==> config.mk <==
export PLATFORM = ihp-sg13g2
export DESIGN_NAME = fdiv_seq_s
export DESIGN_NICKNAME = d
export VERILOG_FILES = /design/src/rtl/fdiv_seq_s.sv
export SDC_FILE = /design/constraint.sdc
export NUM_CORES = 1
export LEC_CHECK = 0
export ABC_AREA = 1
export BUFFER_PORTS_ARGS = -buffer_cell sg13g2_buf_2
export CAP_MARGIN = 15
export CORE_MARGIN = 20
export CORE_UTILIZATION = 24
export DETAILED_ROUTE_END_ITERATION = 8
export PLACE_DENSITY = 0.41
export SLEW_MARGIN = 20
export SYNTH_ARGS = -nofsm -noshare
export SYNTH_HDL_FRONTEND = slang
export SYNTH_SLANG_ARGS = --single-unit
==> constraint.sdc <==
create_clock -name clk -period 8.4 [get_ports clk]
set_input_delay 0.84 -clock clk [delete_from_list [all_inputs] [get_ports clk]]
set_output_delay 0.84 -clock clk [all_outputs]
set_load 0.01 [all_outputs]
==> src/rtl/fdiv_seq_s.sv <==
// Sequential IEEE-754 binary32 divider using restoring radix-2 iteration and all five rounding modes.
// Latency: 28 cycles from the sampling edge for finite operands, 1 cycle for special operands.
// Backpressure: none. start_i is ignored while busy_o=1, and a new op can start in the cycle that done_o is high.
// Ports: clk/rstLow clock and async reset; rs1_i/rs2_i/frm_i operands and rounding mode;
//        start_i request; c_o/fflags_o registered result {NV,DZ,OF,UF,NX}; busy_o, done_o status.
module fdiv_seq_s (
    input  logic        clk,
    input  logic        rstLow,
    input  logic [31:0] rs1_i,
    input  logic [31:0] rs2_i,
    input  logic [2:0]  frm_i,
    input  logic        start_i,
    output logic [31:0] c_o,
    output logic [4:0]  fflags_o,
    output logic        busy_o,
    output logic        done_o
);

    typedef enum logic [1:0] {IDLE, NORM, ITER, ROUND} state_t;

    state_t state, state_nxt;

    logic [31:0]        a_q, b_q;
    logic [2:0]         frm_q;
    logic [25:0]        rem_q;
    logic [23:0]        div_q;
    logic [25:0]        quo_q;
    logic signed [11:0] exp_q;
    logic [4:0]         cnt_q;

    // FSM control strobes
    logic load_op, ld_spec, ld_norm, iter_en, fin;

    // ---------------------------------------------------------------
    // Operand classification and special-case result (NORM)
    // ---------------------------------------------------------------
    logic        sgn;
    logic [7:0]  ea, eb;
    logic [22:0] fa, fb;
    logic        a_nan, b_nan, a_inf, b_inf, a_zero, b_zero;
    logic        spec_hit;
    logic [31:0] spec_res;
    logic [4:0]  spec_flags;

    assign sgn = a_q[31] ^ b_q[31];
    assign ea  = a_q[30:23];
    assign eb  = b_q[30:23];
    assign fa  = a_q[22:0];
    assign fb  = b_q[22:0];

    always_comb begin
        a_nan  = (ea == 8'hFF) && (fa != 23'd0);
        b_nan  = (eb == 8'hFF) && (fb != 23'd0);
        a_inf  = (ea == 8'hFF) && (fa == 23'd0);
        b_inf  = (eb == 8'hFF) && (fb == 23'd0);
        a_zero = (ea == 8'd0) && (fa == 23'd0);
        b_zero = (eb == 8'd0) && (fb == 23'd0);

        spec_hit   = 1'b1;
        spec_res   = 32'h7FC0_0000;
        spec_flags = 5'b10000;
        if (a_nan || b_nan) begin
            spec_res   = 32'h7FC0_0000;
            spec_flags = 5'b10000;
        end else if ((a_zero && b_zero) || (a_inf && b_inf)) begin
            spec_res   = 32'h7FC0_0000;
            spec_flags = 5'b10000;
        end else if (frm_q > 3'd4) begin
            spec_res   = 32'h7FC0_0000;
            spec_flags = 5'b10000;
        end else if (b_zero && !a_inf) begin
            spec_res   = {sgn, 31'h7F80_0000};
            spec_flags = 5'b01000;
        end else if (a_inf) begin
            spec_res   = {sgn, 31'h7F80_0000};
            spec_flags = 5'b00000;
        end else if (a_zero || b_inf) begin
            spec_res   = {sgn, 31'h0};
            spec_flags = 5'b00000;
        end else begin
            spec_hit   = 1'b0;
        end
    end

    // ---------------------------------------------------------------
    // Significand normalization and exponent difference (NORM)
    // ---------------------------------------------------------------
    function automatic logic [4:0] lzc24(input logic [23:0] v);
        logic [4:0] lz;
        logic       found;
        lz    = 5'd0;
        found = 1'b0;
        for (int i = 23; i >= 0; i--) begin
            if (!found) begin
                if (v[i]) found = 1'b1;
                else      lz    = lz + 5'd1;
            end
        end
        return lz;
    endfunction

    logic [23:0]        ma_raw, mb_raw, ma_n, mb_n;
    logic [4:0]         lza, lzb;
    logic [7:0]         ea_adj, eb_adj;
    logic signed [11:0] ea_x, eb_x, exp_diff;

    always_comb begin
        ma_raw   = {(ea != 8'd0), fa};
        mb_raw   = {(eb != 8'd0), fb};
        lza      = lzc24(ma_raw);
        lzb      = lzc24(mb_raw);
        ma_n     = ma_raw << lza;
        mb_n     = mb_raw << lzb;
        // Subnormals share exponent 1 with the smallest normal; the bias cancels in the difference.
        ea_adj   = (ea == 8'd0) ? 8'd1 : ea;
        eb_adj   = (eb == 8'd0) ? 8'd1 : eb;
        ea_x     = $signed({4'b0, ea_adj}) - $signed({7'b0, lza});
        eb_x     = $signed({4'b0, eb_adj}) - $signed({7'b0, lzb});
        exp_diff = ea_x - eb_x;
    end

    // ---------------------------------------------------------------
    // One restoring quotient bit per cycle (ITER)
    // ---------------------------------------------------------------
    logic        q_bit;
    logic [25:0] rem_nxt;

    always_comb begin
        q_bit   = (rem_q >= {2'b00, div_q});
        rem_nxt = (q_bit ? (rem_q - {2'b00, div_q}) : rem_q) << 1;
    end

    // ---------------------------------------------------------------
    // Normalize, denormalize, round, pack (ROUND)
    // ---------------------------------------------------------------
    logic [23:0]        m, m2;
    logic               g, s, g2, s2, inc, denorm, ovf, nx;
    logic signed [11:0] be, sh_full;
    logic [4:0]         sh;
    logic [50:0]        ext;
    logic [7:0]         exp_base;
    logic [30:0]        packed_v, rounded;
    logic [31:0]        rnd_res, ovf_res;
    logic [4:0]         rnd_flags;

    always_comb begin
        // Quotient lies in (0.5, 2): shift once when the integer bit is clear.
        if (quo_q[25]) begin
            m  = quo_q[25:2];
            g  = quo_q[1];
            s  = quo_q[0] | (|rem_q);
            be = exp_q + 12'sd127;
        end else begin
            m  = quo_q[24:1];
            g  = quo_q[0];
            s  = |rem_q;
            be = exp_q + 12'sd126;
        end

        // Tiny results shift right into the subnormal field; anything past 26 places is pure sticky.
        denorm  = (be < 12'sd1);
        sh_full = 12'sd1 - be;
        sh      = 5'd0;
        if (denorm) sh = (sh_full > 12'sd26) ? 5'd26 : sh_full[4:0];
        ext     = {m, g, 26'b0} >> sh;
        m2      = ext[50:27];
        g2      = ext[26];
        s2      = s | (|ext[25:0]);

        case (frm_q)
            3'd0:    inc = g2 & (s2 | m2[0]);
            3'd2:    inc = sgn & (g2 | s2);
            3'd3:    inc = ~sgn & (g2 | s2);
            3'd4:    inc = g2;
            default: inc = 1'b0;
        endcase

        // The hidden bit adds one back into the exponent field; a rounding carry out of
        // the mantissa renormalizes by propagating into the exponent the same way.
        exp_base = denorm ? 8'd0 : (be[7:0] - 8'd1);
        packed_v = {exp_base, 23'b0} + {7'b0, m2};
        rounded  = packed_v + {30'b0, inc};

        ovf = (be > 12'sd254) || (rounded[30:23] == 8'hFF);
        nx  = g2 | s2 | ovf;

        case (frm_q)
            3'd1:    ovf_res = {sgn, 31'h7F7F_FFFF};
            3'd2:    ovf_res = sgn ? 32'hFF80_0000 : 32'h7F7F_FFFF;
            3'd3:    ovf_res = sgn ? 32'hFF7F_FFFF : 32'h7F80_0000;
            default: ovf_res = {sgn, 31'h7F80_0000};
        endcase

        if (ovf) begin
            rnd_res   = ovf_res;
            rnd_flags = 5'b00101;
        end else begin
            rnd_res   = {sgn, rounded};
            rnd_flags = {3'b000, (rounded[30:23] == 8'd0) && nx, nx};
        end
    end

    // ---------------------------------------------------------------
    // FSM
    // ---------------------------------------------------------------
    always_ff @(posedge clk or negedge rstLow) begin
        if (!rstLow) state <= IDLE;
        else         state <= state_nxt;
    end

    always_comb begin
        state_nxt = state;
        load_op   = 1'b0;
        ld_spec   = 1'b0;
        ld_norm   = 1'b0;
        iter_en   = 1'b0;
        fin       = 1'b0;
        case (state)
            IDLE: begin
                if (start_i) begin
                    load_op   = 1'b1;
                    state_nxt = NORM;
                end
            end
            NORM: begin
                if (spec_hit) begin
                    ld_spec   = 1'b1;
                    state_nxt = IDLE;
                end else begin
                    ld_norm   = 1'b1;
                    state_nxt = ITER;
                end
            end
            ITER: begin
                iter_en = 1'b1;
                if (cnt_q == 5'd25) state_nxt = ROUND;
            end
            ROUND: begin
                fin       = 1'b1;
                state_nxt = IDLE;
            end
            default: state_nxt = IDLE;
        endcase
    end

    assign busy_o = (state != IDLE);

    // ---------------------------------------------------------------
    // Datapath registers
    // ---------------------------------------------------------------
    always_ff @(posedge clk or negedge rstLow) begin
        if (!rstLow) begin
            a_q      <= 32'd0;
            b_q      <= 32'd0;
            frm_q    <= 3'd0;
            rem_q    <= 26'd0;
            div_q    <= 24'd0;
            quo_q    <= 26'd0;
            exp_q    <= 12'sd0;
            cnt_q    <= 5'd0;
            c_o      <= 32'd0;
            fflags_o <= 5'd0;
            done_o   <= 1'b0;
        end else begin
            done_o <= ld_spec | fin;
            if (load_op) begin
                a_q   <= rs1_i;
                b_q   <= rs2_i;
                frm_q <= frm_i;
            end
            if (ld_norm) begin
                rem_q <= {2'b00, ma_n};
                div_q <= mb_n;
                quo_q <= 26'd0;
                exp_q <= exp_diff;
                cnt_q <= 5'd0;
            end
            if (iter_en) begin
                rem_q <= rem_nxt;
                quo_q <= {quo_q[24:0], q_bit};
                cnt_q <= (cnt_q == 5'd25) ? 5'd0 : cnt_q + 5'd1;
            end
            if (ld_spec) begin
                c_o      <= spec_res;
                fflags_o <= spec_flags;
            end
            if (fin) begin
                c_o      <= rnd_res;
                fflags_o <= rnd_flags;
            end
        end
    end

endmodule

==> ihp-sg13g2_excerpts/config.mk <==
# From ihp-sg13g2/config.mk (excerpt)
# The design's config.mk overrides what is set with ?=.
export DONT_USE_CELLS += \
sg13g2_lgcp_1 \
sg13g2_sighold \
sg13g2_slgcp_1 \
sg13g2_dfrbp_2
export MIN_ROUTING_LAYER    ?= Metal2
export MAX_ROUTING_LAYER    ?= Metal5
==> ihp-sg13g2_excerpts/tech.lef <==
# From ihp-sg13g2/lef/sg13g2_tech.lef (excerpt)
LAYER Metal2
  TYPE ROUTING ;
  DIRECTION VERTICAL ;
  PITCH 0.48 ;
  WIDTH 0.20 ;
END Metal2
LAYER Metal3
  TYPE ROUTING ;
  DIRECTION HORIZONTAL ;
  PITCH 0.42 ;
  WIDTH 0.20 ;
END Metal3
LAYER Metal4
  TYPE ROUTING ;
  DIRECTION VERTICAL ;
  PITCH 0.48 ;
  WIDTH 0.20 ;
END Metal4
LAYER Metal5
  TYPE ROUTING ;
  DIRECTION HORIZONTAL ;
  PITCH 0.42 ;
  WIDTH 0.20 ;
END Metal5
# From ihp-sg13g2/lef/sg13g2_stdcell.lef (excerpt)
SITE CoreSite
  CLASS CORE ;
  SIZE 0.48 BY 3.78 ;
END CoreSite
==> ihp-sg13g2_excerpts/setRC.tcl <==
# From ihp-sg13g2/setRC.tcl (excerpt)
# kohm/um and pF/um, for estimates until the routed wires are extracted.
set_layer_rc -layer Metal2 -resistance 2.53519E-03 -capacitance 1.69121E-04
set_layer_rc -layer Metal3 -resistance 1.54329E-03 -capacitance 1.82832E-04
set_layer_rc -layer Metal4 -resistance 6.31424E-04 -capacitance 1.66454E-04
set_layer_rc -layer Metal5 -resistance 6.84051E-04 -capacitance 8.57431E-05
set_wire_rc -signal -resistance 2.07259E-03 -capacitance 1.73072E-04
set_wire_rc -clock -resistance 2.48603E-03 -capacitance 1.44812E-04
==> ihp-sg13g2_excerpts/cells.lib <==
/* An excerpt, not the whole library; the values are those that the flow read. It holds, for a
   selection of cell families, the type with the most instances after synthesis of run 1. It also
   covers part of the worst setup path after layout of run 1. Delay tables are given for some arcs
   of that path, cut to the rows and columns near its slews and loads. Everything else is left out.
   */
/* ihp-sg13g2/lib/sg13g2_stdcell_typ_1p20V_25C.lib */
library (sg13g2_stdcell_typ_1p20V_25C) {
  delay_model : table_lookup;
  capacitive_load_unit (1,pf);
  leakage_power_unit : "1pW";
  time_unit : "1ns";
  voltage_unit : "1V";
  nom_temperature : 25;
  nom_voltage : 1.2;
  operating_conditions (sg13g2_stdcell_typ_1p20V_25C) {
    process : 1;
    temperature : 25;
    voltage : 1.2;
  }
  lu_table_template (TIMING_DELAY_7x7ds1) {
    variable_1 : input_net_transition;
    variable_2 : total_output_net_capacitance;
  }
  cell (sg13g2_dfrbpq_1) {
    area : 48.9888;
    pin (Q) {
      direction : "output";
      function : "IQ";
      timing () {
        related_pin : "CLK";
        timing_sense : non_unate;
        timing_type : rising_edge;
        cell_fall (TIMING_DELAY_7x7ds1) {
          index_1 ("0.0186, 0.0966");
          index_2 ("0.001, 0.0234, 0.039");
          values ( \
            "0.154285, 0.209118, 0.243731", \
            "0.191894, 0.246853, 0.281603" \
          );
        }
      }
    }
    pin (CLK) {
      direction : "input";
      capacitance : 0.00276968;
      rise_capacitance : 0.00296935;
      fall_capacitance : 0.00253673;
    }
    pin (D) {
      direction : "input";
      capacitance : 0.00141962;
      rise_capacitance : 0.00140953;
      fall_capacitance : 0.00142972;
    }
    pin (RESET_B) {
      direction : "input";
      capacitance : 0.00508666;
      rise_capacitance : 0.00509659;
      fall_capacitance : 0.00507838;
    }
    ff (IQ,IQN) {
      clear : "RESET_B'";
      clocked_on : "CLK";
      next_state : "D";
    }
  }
  cell (sg13g2_inv_1) {
    area : 5.4432;
    cell_leakage_power : 63.0032;
    pin (Y) {
      direction : "output";
      function : "!(A)";
    }
    pin (A) {
      direction : "input";
      capacitance : 0.00286745;
      rise_capacitance : 0.0029192;
      fall_capacitance : 0.00281571;
    }
  }
  cell (sg13g2_nand2_1) {
    area : 7.2576;
    cell_leakage_power : 81.2456;
    pin (Y) {
      direction : "output";
      function : "!(A*B)";
    }
    pin (A) {
      direction : "input";
      capacitance : 0.00288593;
      rise_capacitance : 0.00292764;
      fall_capacitance : 0.00284422;
    }
    pin (B) {
      direction : "input";
      capacitance : 0.00297812;
      rise_capacitance : 0.00309603;
      fall_capacitance : 0.0028602;
    }
  }
  cell (sg13g2_nand3_1) {
    area : 9.072;
    pin (Y) {
      direction : "output";
      function : "!(A*B*C)";
      timing () {
        related_pin : "C";
        timing_sense : negative_unate;
        timing_type : combinational;
        cell_fall (TIMING_DELAY_7x7ds1) {
          index_1 ("0.174, 0.3294");
          index_2 ("0.001, 0.0234, 0.039");
          values ( \
            "0.099889, 0.250183, 0.344842", \
            "0.123249, 0.295429, 0.395541" \
          );
        }
      }
    }
    pin (A) {
      direction : "input";
      capacitance : 0.00287977;
      rise_capacitance : 0.00291574;
      fall_capacitance : 0.0028438;
    }
    pin (B) {
      direction : "input";
      capacitance : 0.00300949;
      rise_capacitance : 0.00311491;
      fall_capacitance : 0.00290407;
    }
    pin (C) {
      direction : "input";
      capacitance : 0.00297917;
      rise_capacitance : 0.00310025;
      fall_capacitance : 0.00285809;
    }
  }
  cell (sg13g2_nor2_1) {
    area : 7.2576;
    cell_leakage_power : 82.9235;
    pin (Y) {
      direction : "output";
      function : "!(A+B)";
    }
    pin (A) {
      direction : "input";
      capacitance : 0.00304068;
      rise_capacitance : 0.00301218;
      fall_capacitance : 0.00306918;
    }
    pin (B) {
      direction : "input";
      capacitance : 0.00291906;
      rise_capacitance : 0.00299277;
      fall_capacitance : 0.00284534;
    }
  }
  cell (sg13g2_nor3_2) {
    area : 16.3296;
    pin (Y) {
      direction : "output";
      function : "!(A+B+C)";
      timing () {
        related_pin : "C";
        timing_sense : negative_unate;
        timing_type : combinational;
        cell_rise (TIMING_DELAY_7x7ds1) {
          index_1 ("0.174, 0.3294, 0.6408");
          index_2 ("0.001, 0.0468");
          values ( \
            "0.0837911, 0.313448", \
            "0.103388, 0.372808", \
            "0.131708, 0.469908" \
          );
        }
      }
    }
    pin (A) {
      direction : "input";
      capacitance : 0.00575969;
      rise_capacitance : 0.00569391;
      fall_capacitance : 0.00582547;
    }
    pin (B) {
      direction : "input";
      capacitance : 0.0057518;
      rise_capacitance : 0.00575015;
      fall_capacitance : 0.00575344;
    }
    pin (C) {
      direction : "input";
      capacitance : 0.00557185;
      rise_capacitance : 0.00574315;
      fall_capacitance : 0.00540054;
    }
  }
  cell (sg13g2_o21ai_1) {
    area : 9.072;
    cell_leakage_power : 126.64;
    pin (Y) {
      direction : "output";
      function : "!((A1+A2)*B1)";
      timing () {
        related_pin : "A1";
        timing_sense : negative_unate;
        timing_type : combinational;
        cell_fall (TIMING_DELAY_7x7ds1) {
          index_1 ("0.0966, 0.174");
          index_2 ("0.001, 0.0234");
          values ( \
            "0.0732122, 0.176555", \
            "0.089886, 0.206298" \
          );
        }
      }
    }
    pin (A1) {
      direction : "input";
      capacitance : 0.00337155;
      rise_capacitance : 0.00346418;
      fall_capacitance : 0.00327892;
    }
    pin (A2) {
      direction : "input";
      capacitance : 0.0033406;
      rise_capacitance : 0.00352754;
      fall_capacitance : 0.00315366;
    }
    pin (B1) {
      direction : "input";
      capacitance : 0.00320963;
      rise_capacitance : 0.00329962;
      fall_capacitance : 0.00311964;
    }
  }
}
* Cells and area after synthesis of run 1, for the excerpt's cell types
** Instances and area
- nand2_1 :: count 513, area 3723.1 um2
- inv_1 :: count 302, area 1643.8 um2
- nor2_1 :: count 259, area 1879.7 um2
- o21ai_1 :: count 251, area 2277.1 um2
- dfrbpq_1 :: count 198, area 9699.8 um2
- nand3_1 :: count 112, area 1016.1 um2
- nor3_2 :: count 6, area 98.0 um2
- other types (30) :: count 859, area 9416.3 um2
- all cells :: count 2500, area 29753.9 um2

* Cell delays on the worst setup path of the routed design of run 1
With extracted wires. A load is pins plus wire; the timer also models wire resistance, so a delay can differ from the table's value at that load.
** Launch
- Path kind :: reg-to-reg
- Clock arrival at the launching flip-flop :: 0.2884 ns
** Arcs
- dfrbpq_1 :: arc CLK->Q, edge in and out rise->fall, wire delay to the input 0.0000 ns, input slew 0.0231 ns, fanout 4, load 0.0177 pF, arc delay 0.1971 ns, output arrival 0.4855 ns
- nand2_2 :: arc A->Y, edge in and out fall->rise, wire delay to the input 0.0002 ns, input slew 0.0620 ns, fanout 2, load 0.0117 pF, arc delay 0.0494 ns, output arrival 0.5351 ns
- nand2_2 :: arc A->Y, edge in and out rise->fall, wire delay to the input 0.0001 ns, input slew 0.0403 ns, fanout 5, load 0.0234 pF, arc delay 0.0857 ns, output arrival 0.6208 ns
- nor2_2 :: arc B->Y, edge in and out fall->rise, wire delay to the input 0.0001 ns, input slew 0.0815 ns, fanout 4, load 0.0167 pF, arc delay 0.1028 ns, output arrival 0.7237 ns
- nand3_1 :: arc A->Y, edge in and out rise->fall, wire delay to the input 0.0003 ns, input slew 0.0918 ns, fanout 2, load 0.0130 pF, arc delay 0.1467 ns, output arrival 0.8706 ns
- nor2_2 :: arc B->Y, edge in and out fall->rise, wire delay to the input 0.0001 ns, input slew 0.1336 ns, fanout 2, load 0.0130 pF, arc delay 0.1050 ns, output arrival 0.9757 ns
- nand2_2 :: arc A->Y, edge in and out rise->fall, wire delay to the input 0.0001 ns, input slew 0.0865 ns, fanout 3, load 0.0158 pF, arc delay 0.0842 ns, output arrival 1.0600 ns
- xnor2_1 :: arc B->Y, edge in and out fall->rise, wire delay to the input 0.0002 ns, input slew 0.0669 ns, fanout 3, load 0.0193 pF, arc delay 0.1769 ns, output arrival 1.2371 ns
- nand3_1 :: arc C->Y, edge in and out rise->fall, wire delay to the input 0.0001 ns, input slew 0.1851 ns, fanout 3, load 0.0136 pF, arc delay 0.1868 ns, output arrival 1.4240 ns
- xor2_1 :: arc B->X, edge in and out fall->fall, wire delay to the input 0.0002 ns, input slew 0.1413 ns, fanout 1, load 0.0048 pF, arc delay 0.1351 ns, output arrival 1.5593 ns
- o21ai_1 :: arc A2->Y, edge in and out fall->rise, wire delay to the input 0.0000 ns, input slew 0.0678 ns, fanout 1, load 0.0070 pF, arc delay 0.1206 ns, output arrival 1.6800 ns
- nand2_2 :: arc A->Y, edge in and out rise->fall, wire delay to the input 0.0001 ns, input slew 0.1070 ns, fanout 3, load 0.0184 pF, arc delay 0.0974 ns, output arrival 1.7775 ns
- (+27 left out)
- nand4_1 :: arc A->Y, edge in and out rise->fall, wire delay to the input 0.0002 ns, input slew 0.0684 ns, fanout 3, load 0.0162 pF, arc delay 0.1985 ns, output arrival 5.1514 ns
- nor3_2 :: arc C->Y, edge in and out fall->rise, wire delay to the input 0.0001 ns, input slew 0.2209 ns, fanout 3, load 0.0149 pF, arc delay 0.1630 ns, output arrival 5.3146 ns
- nand2_1 :: arc A->Y, edge in and out rise->fall, wire delay to the input 0.0001 ns, input slew 0.1485 ns, fanout 1, load 0.0060 pF, arc delay 0.0903 ns, output arrival 5.4050 ns
- xor2_1 :: arc B->X, edge in and out fall->rise, wire delay to the input 0.0001 ns, input slew 0.0661 ns, fanout 3, load 0.0154 pF, arc delay 0.1538 ns, output arrival 5.5588 ns
- nand2_2 :: arc B->Y, edge in and out rise->fall, wire delay to the input 0.0002 ns, input slew 0.1514 ns, fanout 3, load 0.0159 pF, arc delay 0.1076 ns, output arrival 5.6666 ns
- nand2_2 :: arc A->Y, edge in and out fall->rise, wire delay to the input 0.0002 ns, input slew 0.0704 ns, fanout 4, load 0.0166 pF, arc delay 0.0607 ns, output arrival 5.7275 ns
- buf_1 :: arc A->X, edge in and out rise->rise, wire delay to the input 0.0001 ns, input slew 0.0790 ns, fanout 8, load 0.0332 pF, arc delay 0.1687 ns, output arrival 5.8963 ns
- buf_1 :: arc A->X, edge in and out rise->rise, wire delay to the input 0.0003 ns, input slew 0.1407 ns, fanout 7, load 0.0295 pF, arc delay 0.1781 ns, output arrival 6.0747 ns
- buf_1 :: arc A->X, edge in and out rise->rise, wire delay to the input 0.0006 ns, input slew 0.1264 ns, fanout 8, load 0.0339 pF, arc delay 0.1867 ns, output arrival 6.2619 ns
- o21ai_1 :: arc A1->Y, edge in and out rise->fall, wire delay to the input 0.0002 ns, input slew 0.1441 ns, fanout 1, load 0.0048 pF, arc delay 0.1021 ns, output arrival 6.3642 ns
- nand2_1 :: arc A->Y, edge in and out fall->rise, wire delay to the input 0.0000 ns, input slew 0.0597 ns, fanout 1, load 0.0042 pF, arc delay 0.0444 ns, output arrival 6.4086 ns
- nand2_1 :: arc A->Y, edge in and out rise->fall, wire delay to the input 0.0000 ns, input slew 0.0459 ns, fanout 1, load 0.0020 pF, arc delay 0.0427 ns, output arrival 6.4514 ns
** End of the path
- Arrival :: 6.4514 ns
- Required time :: 8.6170 ns
- Path slack :: 2.1657 ns

==> results.tsv, run 1 <==
metric	value	unit
mux share of post-synthesis cell area	0.0165	
Clock Sinks	198	
CP Depth	50	
Mapped Area	0.0298	mm²
setup slack after layout	2.17	ns
syn_nets	2570	
maxcap violations	0	
outcome	finished with violations	
post-synthesis cell type count	37	
DR vias	15929	
Final period util	0.742	
Overall Global Routing Usage	0.0615	
max-fanout violation count	1	
CP startpoint kind	register	
DRC	0	
cell count after synthesis	2500	
RSZ-0062 raised after global routing	false	
largest family of logic cells by synthesized area	simple AND/OR/NAND/NOR gates	
Worst Skew	0.0450	ns
setup bufs post-CTS	0	
final wirelength	72.3	mm
Yosys top cell area share	0.326	
nets@finish	2720	
Initial DRC Count	636	
leading post-synthesis cells by cell area	dfrbpq_1 (33%), nand2_1 (13%), o21ai_1 (7.7%), nor2_1 (6.3%), a21oi_1 (6.2%)	
Clock Tree Root	buf_16	
Die Ht	392	µm
worst-path fanout max	8	
Setup WS pre-CTS	2.14	ns
register area share after synthesis	0.326	
XOR/XNOR share of the synthesized area	0.0351	
clock buffer count from CTS	49	
Peak VDD IR	0.00766	V
P_leak	5740	nW
Max Slew Vio Count	0	
Yosys top cell by area	dfrbpq_1	
CTS tree	built	
final hold vios	0	
Post-synth top flop	dfrbpq_1	
antenna violations before repair	0	
Via density	6.00	
Yosys warnings	1	
WHS Path Cells	2	
Crit path top cell by count	nand2_2	
crit path DAT	6.45	ns
placer's final routability congestion estimate	0.491	
post-synthesis register bit count	198	
Overflow after GRT	0	
Die X	392	µm
Largest stage delay, worst path	0.24	ns
final core utilization	0.263	
die area	0.154	mm²
post-cts hold buffer count	0	
Setup crit end kind	register	
max_slew headroom	0.824	
setup TNS	0	ns
row count	92	
slowest CP cell	nand4_1	
WS Path Type	reg2reg	
CP Buf/Inv Count	8	
HP Class	reg2reg	
CORE AREA	0.122	mm²
failing checks	max-fanout violations	
first-pass GRT wire length	112	mm
Compound-Gate Fraction of Synth Area	0.178	
vias in the first global route	16344	
Worst R2R Path Depth	50	
Syn Area/Cell	11.9	µm²
Req. time, crit path	8.62	ns
fin crit period	6.23	ns
CTS clk-pin slew, worst paths	0.02	ns
pin count of the biggest net entering global routing	17	
FMAX	160	MHz
H-Tree Depth	5	
Final ANT Viol Nets	0	
Buffers on Ports	108	
CTS max path bufs	3	
# resized after CTS	0	
HPWL after detailed placement	60.8	mm
First-pass DRT Iterations	5	
TAP cells	0	
synth-to-layout area growth	8.22	%
clock insertion delay at the later pin of the skew report	0.33	ns
starting density of the core	0.243	
fillers	8676	
share of cells above drive strength 1	0.107	
Final setup viols	0	
simple-gate area share of the yosys netlist	0.316	
I/O Pins	109	
PwrDens	190	mW/mm²
delay-heaviest family, CP	simple AND/OR/NAND/NOR gates	
Antenna Diode Count	0	
worst-margin pin slew	0.441	ns
WL/cell	27.2	µm
[routing by layer]
layer	global-route usage	wire [µm]	up-vias
Metal5	0	19	-
Metal4	0.000299	1260	4
Metal3	0.101	32200	195
Metal2	0.150	38800	7237
Metal1	-	-	8493
[report_power, final]
group,switching (mW),internal (mW)
Combinational,1.80,1.01
Sequential,0.251,1.85
Clock,0.354,0.848
Total,2.41,3.71
[through the flow]
stage | hold WS (ns) | power [mW] | std cells | cell area [µm²]
after floorplan | 0.268 | 4.24 | 2500 | 29800
after global placement | 0.287 | 4.98 | 2599 | 29900
after detailed placement | 0.286 | 4.96 | 2599 | 29900
after CTS | 0.295 | 6.19 | 2654 | 32200
after global routing | 0.267 | 6.62 | 2654 | 32200
final | 0.289 | 6.12 | 2654 | 32200
[layout make-up]
type,instances,area [µm²],area share
multi-input cells,1801,16200,0.504
flip-flops and latches,198,9700,0.301
clock buffers,49,2220,0.0690
repair buffers,275,2190,0.0681
inverters,325,1840,0.0571
clock inverters,6,32.7,0.00101
[Yosys cell counts (27+ instances only)]
| library cell | count |
|---|---|
| nand3_1 | 112 |
| nor2_1 | 259 |
| a21oi_1 | 203 |
| inv_1 | 302 |
| nand2b_1 | 41 |
| nor3_1 | 29 |
| mux2_1 | 27 |
| dfrbpq_1 | 198 |
| buf_4 | 37 |
| o21ai_1 | 251 |
| buf_1 | 84 |
| buf_2 | 32 |
| nand2_2 | 66 |
| a22oi_1 | 59 |
| nand4_1 | 27 |
| nand2_1 | 513 |
| xnor2_1 | 56 |
| nor2b_1 | 27 |
[cell families (layout without fill, tap and decap cells)]
| kind of cell | after synthesis | in the layout |
|---|---|---|
| AO/OA/AOI/OAI | 551 | 551 |
| XOR/XNOR | 72 | 72 |
| buffers and inverters | 501 | 655 |
| flip-flops | 198 | 198 |
| multiplexers | 27 | 27 |
| AND/OR/NAND/NOR | 1151 | 1151 |
[worst paths after layout]
kind                           from  slack (ns)  endpoint
setup / recovery           exp_q[0]        2.17    c_o[2]
hold / removal               c_o[3]        0.29    c_o[3]
setup reg to reg           exp_q[0]        2.17    c_o[2]
hold reg to reg              c_o[3]        0.29    c_o[3]
max in group asynchronous    rstLow        6.10  cnt_q[0]
min in group asynchronous    rstLow        0.75   b_q[14]
[cell usage in the layout (no fill, tap or decap), drive strengths merged]
cell / n
and3: 7
nand2: 579
nor2b: 29
a21o: 15
a221oi: 10
buf: 324
and2: 15
a22oi: 59
nor4: 19
nand3: 112
inv: 331
nor2: 275
or2: 3
nor3: 35
nand2b: 42
a21oi: 216
o21ai: 251
dfrbpq: 198
nand4: 27
mux2: 27
nand3b: 8
xor2: 16
xnor2: 56
[worst min-delay path, stage by stage, from the launching register on]
cell	delay, ns
dfrbpq_1	0.17
nand2_1	0.04
nand2_1	0.04
[state kept, by name, indices dropped and copies added (netlist names)]
name,cells
a_q,32
state,2
quo_q,26
cnt_q,5
done_o,1
b_q,32
frm_q,3
c_o,32
fflags_o,5
div_q,24
rem_q,26
exp_q,10
No activity file was read; power rests on OpenSTA's default activity.
==> run 2: changes to the inputs <==
Settings changed: PLACE_DENSITY 0.41 to 0.42.
Clock period 8.4 ns to 5.5 ns, I/O delays scaled along.
==> run 2 against run 1 <==
The run still ends with max-fanout violations unresolved. Routed wire length rose by 6.4%. Utilization rose by 2.1 points. Critical path depth rose by 13. Sequential power rose by 53%.
==> results.tsv, run 2 (synthesized netlist as in run 1, its figures left out) <==
metric	value	unit	change
outcome	finished with violations		
failing checks	max-fanout violations		
Setup crit end kind	register		
crit path DAT	5.40	ns	-1.05 ns
HP Class	reg2reg		
CTS max path bufs	3		unchanged
WHS	0.289	ns	+0.0000600 ns
Buffers on Ports	108		unchanged
DR vias	16921		+6.2%
Antenna Diode Count	0		unchanged
WS Path Type	reg2reg		
die area	0.154	mm²	unchanged
TAP cells	0		unchanged
antenna violations before repair	0		unchanged
HPWL after detailed placement	63.1	mm	+3.7%
final hold vios	0		unchanged
Final setup viols	0		unchanged
final wirelength	76.9	mm	+6.4%
post-cts hold buffer count	0		unchanged
Max Slew Vio Count	0		unchanged
clock insertion delay at the later pin of the skew report	0.31	ns	-0.02 ns
clock buffer count from CTS	49		unchanged
Worst R2R Setup Slack	0.27	ns	-1.90 ns
Crit path top cell by count	buf_1		
setup TNS	0	ns	unchanged
Largest stage delay, worst path	0.18	ns	-0.06 ns
commonest non-fill, non-tap cell in the layout	nand2_1		
routed wl Metal4	1.97	mm	+56%
Final ANT Viol Nets	0		unchanged
most frequent cells in the layout	nand2_1 (484), buf_1 (350), inv_1 (306)		
row count	92		unchanged
internal power	5.96	mW	+61%
WL Metal3	33.7	mm	+4.8%
delay-heaviest family, CP	buffers and inverters		
clock share of power	0.188		-0.009
WL Metal2	41.2	mm	+6.1%
nets@finish	2976		+9.4%
H-Tree Depth	5		unchanged
Overflow after GRT	0		unchanged
Psw	3.85	mW	+60%
biggest regs	a_q (32), b_q (32), c_o (32)		
Final period util	0.951		+0.209
Worst Skew	0.0140	ns	-0.0310 ns
first-pass GRT wire length	115	mm	+3.1%
P_leak	5590	nW	-2.6%
Clock Sinks	198		unchanged
Req. time, crit path	5.67	ns	-2.95 ns
synth-to-layout area growth	16.8	%	
pin count of the biggest net entering global routing	17		unchanged
max-fanout violation count	1		unchanged
placer's final routability congestion estimate	0.496		+0.92%
CP Buf/Inv Count	38		+30
maxcap violations	0		unchanged
CTS tree	built		
WL/cell	26.4	µm	-3.0%
Initial DRC Count	781		+23%
FMAX	191	MHz	+19%
worst-path fanout max	8		unchanged
fin crit period	5.23	ns	-1.00 ns
Die Ht	392	µm	unchanged
CTS clk-pin slew, worst paths	0.02	ns	about the same
share of cells above drive strength 1	0.146		+0.0383
slowest CP cell	dfrbpq_1		
DRC	0		unchanged
PwrDens	282	mW/mm²	+48%
Clock Tree Root	buf_16		
vias in the first global route	16941		+3.7%
Peak VDD IR	0.00545	V	-29%
First-pass DRT Iterations	5		unchanged
max_slew headroom	0.788		-0.0361
PnR Total Power	9.82	mW	+60%
starting density of the core	0.243		unchanged
I/O Pins	109		unchanged
Die X	392	µm	unchanged
CORE AREA	0.122	mm²	unchanged
worst-margin pin slew	0.531	ns	+0.0906 ns
Sw Ratio	0.392		-0.00152
share of total power in combinational logic	0.485		+0.026
register share of total power	0.328		-0.016
Via density	5.81		-3.1%
Overall Global Routing Usage	0.0634		+0.00194
CP startpoint kind	register		
## run 2: cell count changes in the layout (fill, tap and decap cells not counted), sizes merged
cell  delta
buf    +256
## run 2: what timing repair did
action                     CTS  global route
resized for setup            3            99
setup endpoints to repair   88           129
cloned                       0             0
setup buffers                5           123
pin swaps                    3            74
## run 2: path summary, 6_finish.rpt
path,cells after the start,startpoint,endpoint
max,63,b_q[26],div_q[12]
min,2,c_o[11],c_o[11]
min reg2reg,2,c_o[11],c_o[11]
max in group asynchronous,6,rstLow,rem_q[22]
max reg2reg,63,b_q[26],div_q[12]
min in group asynchronous,1,rstLow,a_q[23]
## run 2: layout make-up
| type | instances | area [µm²] |
|---|---|---|
| clock inverters | 6 | 32.7 |
| multi-input cells | 1801 | 16500 |
| clock buffers | 49 | 2220 |
| inverters | 325 | 1840 |
| repair buffers | 531 | 4490 |
| flip-flops and latches | 198 | 9720 |
| fillers | 8663 | 87600 |
## run 2: tightest hold or removal path: cells and delay by family (launching register included)
family / cells / cell delay [ns]
DFF: 1 / 0.17
and+or+nand+nor: 2 / 0.08
## run 2: power groups by stage
stage / clock network [mW] / logic [mW] / registers (mW)
2_1_floorplan: 0 / 3.45 / 3.03
3_3_place_gp: 0 / 4.61 / 3.23
3_5_place_dp: 0 / 4.61 / 3.23
4_1_cts: 1.87 / 4.63 / 3.22
5_1_grt: 1.93 / 5.35 / 3.29
6_report: 1.84 / 4.76 / 3.22
## run 2: metal layers
layer / part of all wire / track usage / vias up
Metal1: - / - / 9017
Metal2: 0.54 / 0.155 / 7597
Metal3: 0.44 / 0.103 / 307
Metal4: 0.026 / 0.000463 / 0
Metal5: 0 / 0 / -
## run 2: stage by stage
stage | setup slack [ns] | instances | instance area, µm² | utilization
2_1_floorplan | 0.798 | 2500 | 29800 | -
3_3_place_gp | -0.272 | 2727 | 31100 | 0.254
3_5_place_dp | -0.266 | 2727 | 31100 | 0.254
4_1_cts | 0.0823 | 2787 | 33500 | 0.273
5_1_grt | -0.144 | 2910 | 34800 | 0.284
6_report | 0.268 | 2910 | 34800 | 0.284
==> run 3: changes to the inputs <==
Settings changed: CORE_ASPECT_RATIO from default to 1.2, SKIP_LAST_GASP from default to 1.
==> run 3 against run 2 <==
The run still ends with max-fanout violations unresolved. Clock-buffer cell count did not move. Fmax grew 2.2%. Clock skew is 0.014 ns higher. First-iteration DRC count decreased by 14%. Clock power barely moved.
==> results.tsv, run 3 (synthesized netlist as in run 1, its figures left out) <==
metric	value	unit	change
DRC	0		unchanged
synth-to-layout area growth	15.8	%	
WHS	0.285	ns	-0.00393 ns
Final setup viols	0		unchanged
Largest stage delay, worst path	0.19	ns	about the same
PwrDens	283	mW/mm²	+0.26%
CP Buf/Inv Count	19		-50%
Die X	361	µm	-7.8%
biggest regs	a_q (32), b_q (32), c_o (32)		
first-pass GRT wire length	117	mm	+1.6%
FMAX	195	MHz	+2.2%
max-fanout violation count	1		unchanged
HPWL after detailed placement	63.3	mm	+0.34%
Die Ht	426	µm	+8.6%
antenna violations before repair	0		unchanged
placer's final routability congestion estimate	0.489		-1.3%
post-cts hold buffer count	0		unchanged
pin count of the biggest net entering global routing	17		unchanged
H-Tree Depth	5		unchanged
Final ANT Viol Nets	0		unchanged
First-pass DRT Iterations	5		unchanged
worst-margin pin slew	0.593	ns	+0.0612 ns
Final period util	0.930		-0.0209
failing checks	max-fanout violations		
final core utilization	0.281		-0.00313
Worst Skew	0.0281	ns	+0.0141 ns
clock buffer count from CTS	49		unchanged
Initial DRC Count	671		-14%
CTS clk-pin slew, worst paths	0.02	ns	about the same
DP Cell Count	2743		+0.59%
I/O Pins	109		unchanged
Setup crit end kind	register		
Antenna Diode Count	0		unchanged
share of cells above drive strength 1	0.138		-0.00745
fin cells	2886		-0.82%
commonest non-fill, non-tap cell in the layout	nand2_1		
outcome	finished with violations		
delay-heaviest family, CP	simple AND/OR/NAND/NOR gates		
CP startpoint kind	register		
TAP cells	0		unchanged
WS Path Type	reg2reg		
CORE AREA	0.123	mm²	+0.20%
maxcap violations	0		unchanged
setup TNS	0	ns	unchanged
Via density	5.84		+0.44%
Crit path top cell by count	buf_1		
Clock Sinks	198		unchanged
fin crit period	5.12	ns	-0.115 ns
nets@finish	2952		-0.81%
row count	101		+9.8%
Max Slew Vio Count	0		unchanged
max_slew headroom	0.764		-0.0244
clock insertion delay at the later pin of the skew report	0.32	ns	about the same
final hold vios	0		unchanged
WL/cell	26.6	µm	+0.53%
RSZ-0062 raised after global routing	true		
CTS max path bufs	3		unchanged
starting density of the core	0.243		-0.000479
PnR Total Power	9.75	mW	-0.65%
HP Class	reg2reg		
Overflow after GRT	0		unchanged
Buffers on Ports	108		unchanged
Req. time, crit path	5.67	ns	about the same
CTS tree	built		
die area	0.154	mm²	about the same
crit path DAT	5.29	ns	-0.11 ns
worst-path fanout max	7		-1
Clock Tree Root	buf_16		
DR vias	16855		-0.39%
fillers	8697		+0.39%
most frequent cells in the layout	nand2_1 (492), buf_1 (333), inv_1 (302)		
slowest CP cell	dfrbpq_1		
P_leak	5620	nW	+0.57%
Overall Global Routing Usage	0.0644		+0.000951
final wirelength	76.7	mm	-0.30%
Peak VDD IR	0.00430	V	-21%
vias in the first global route	16992		+0.30%
[run 3: metrics by stage]
step	area, µm²	worst slack, ns
CTS	33600	0.0163
floorplan	29800	0.798
global placement	31300	-0.202
global route	34400	-0.176
finish	34400	0.382
detailed placement	31300	-0.242
[run 3: worst paths after layout]
kind / startpoint / endpoint / slack [ns] / depth (start not counted)
worst max-delay path: b_q[25] / exp_q[3] / 0.38 / 53
worst min-delay path: c_o[26] / c_o[26] / 0.29 / 2
worst max register to register: b_q[25] / exp_q[3] / 0.38 / 53
worst min register to register: c_o[26] / c_o[26] / 0.29 / 2
max in group asynchronous: rstLow / b_q[3] / 3.54 / 6
min in group asynchronous: rstLow / cnt_q[2] / 0.59 / 1
[run 3: what timing repair did]
item | 4_1_cts | 5_1_grt
pin swaps | 3 | 53
setup buffers | 8 | 80
resized for setup | 2 | 67
endpoints found under the setup margin | 85 | 130
[run 3: per-layer routing]
metal | up-vias | routed length, µm | part of all wire | GRT usage
Metal1 | 8974 | - | - | -
Metal2 | 7600 | 43400 | 0.57 | 0.167
Metal3 | 277 | 31300 | 0.41 | 0.0968
Metal4 | 4 | 1890 | 0.025 | 0.000490
Metal5 | - | 44 | 0.00057 | 0
[run 3: final cells by class]
class,instances,area (µm²),area share
multi-input cells,1801,16400,0.475
flip-flops and latches,198,9710,0.282
repair buffers,507,4270,0.124
clock buffers,49,2220,0.0645
inverters,325,1850,0.0537
clock inverters,6,32.7,0.000948
[run 3: worst min-delay path: stages, from the launching register on]
cell      delay [ns]
dfrbpq_1        0.17
inv_1           0.03
a21oi_1         0.05
[run 3: where the power goes]
part	internal [mW]	switching (mW)	total, mW
logic	1.80	2.88	4.68
clock network	1.29	0.543	1.84
registers	2.84	0.397	3.23
total	5.93	3.82	9.75
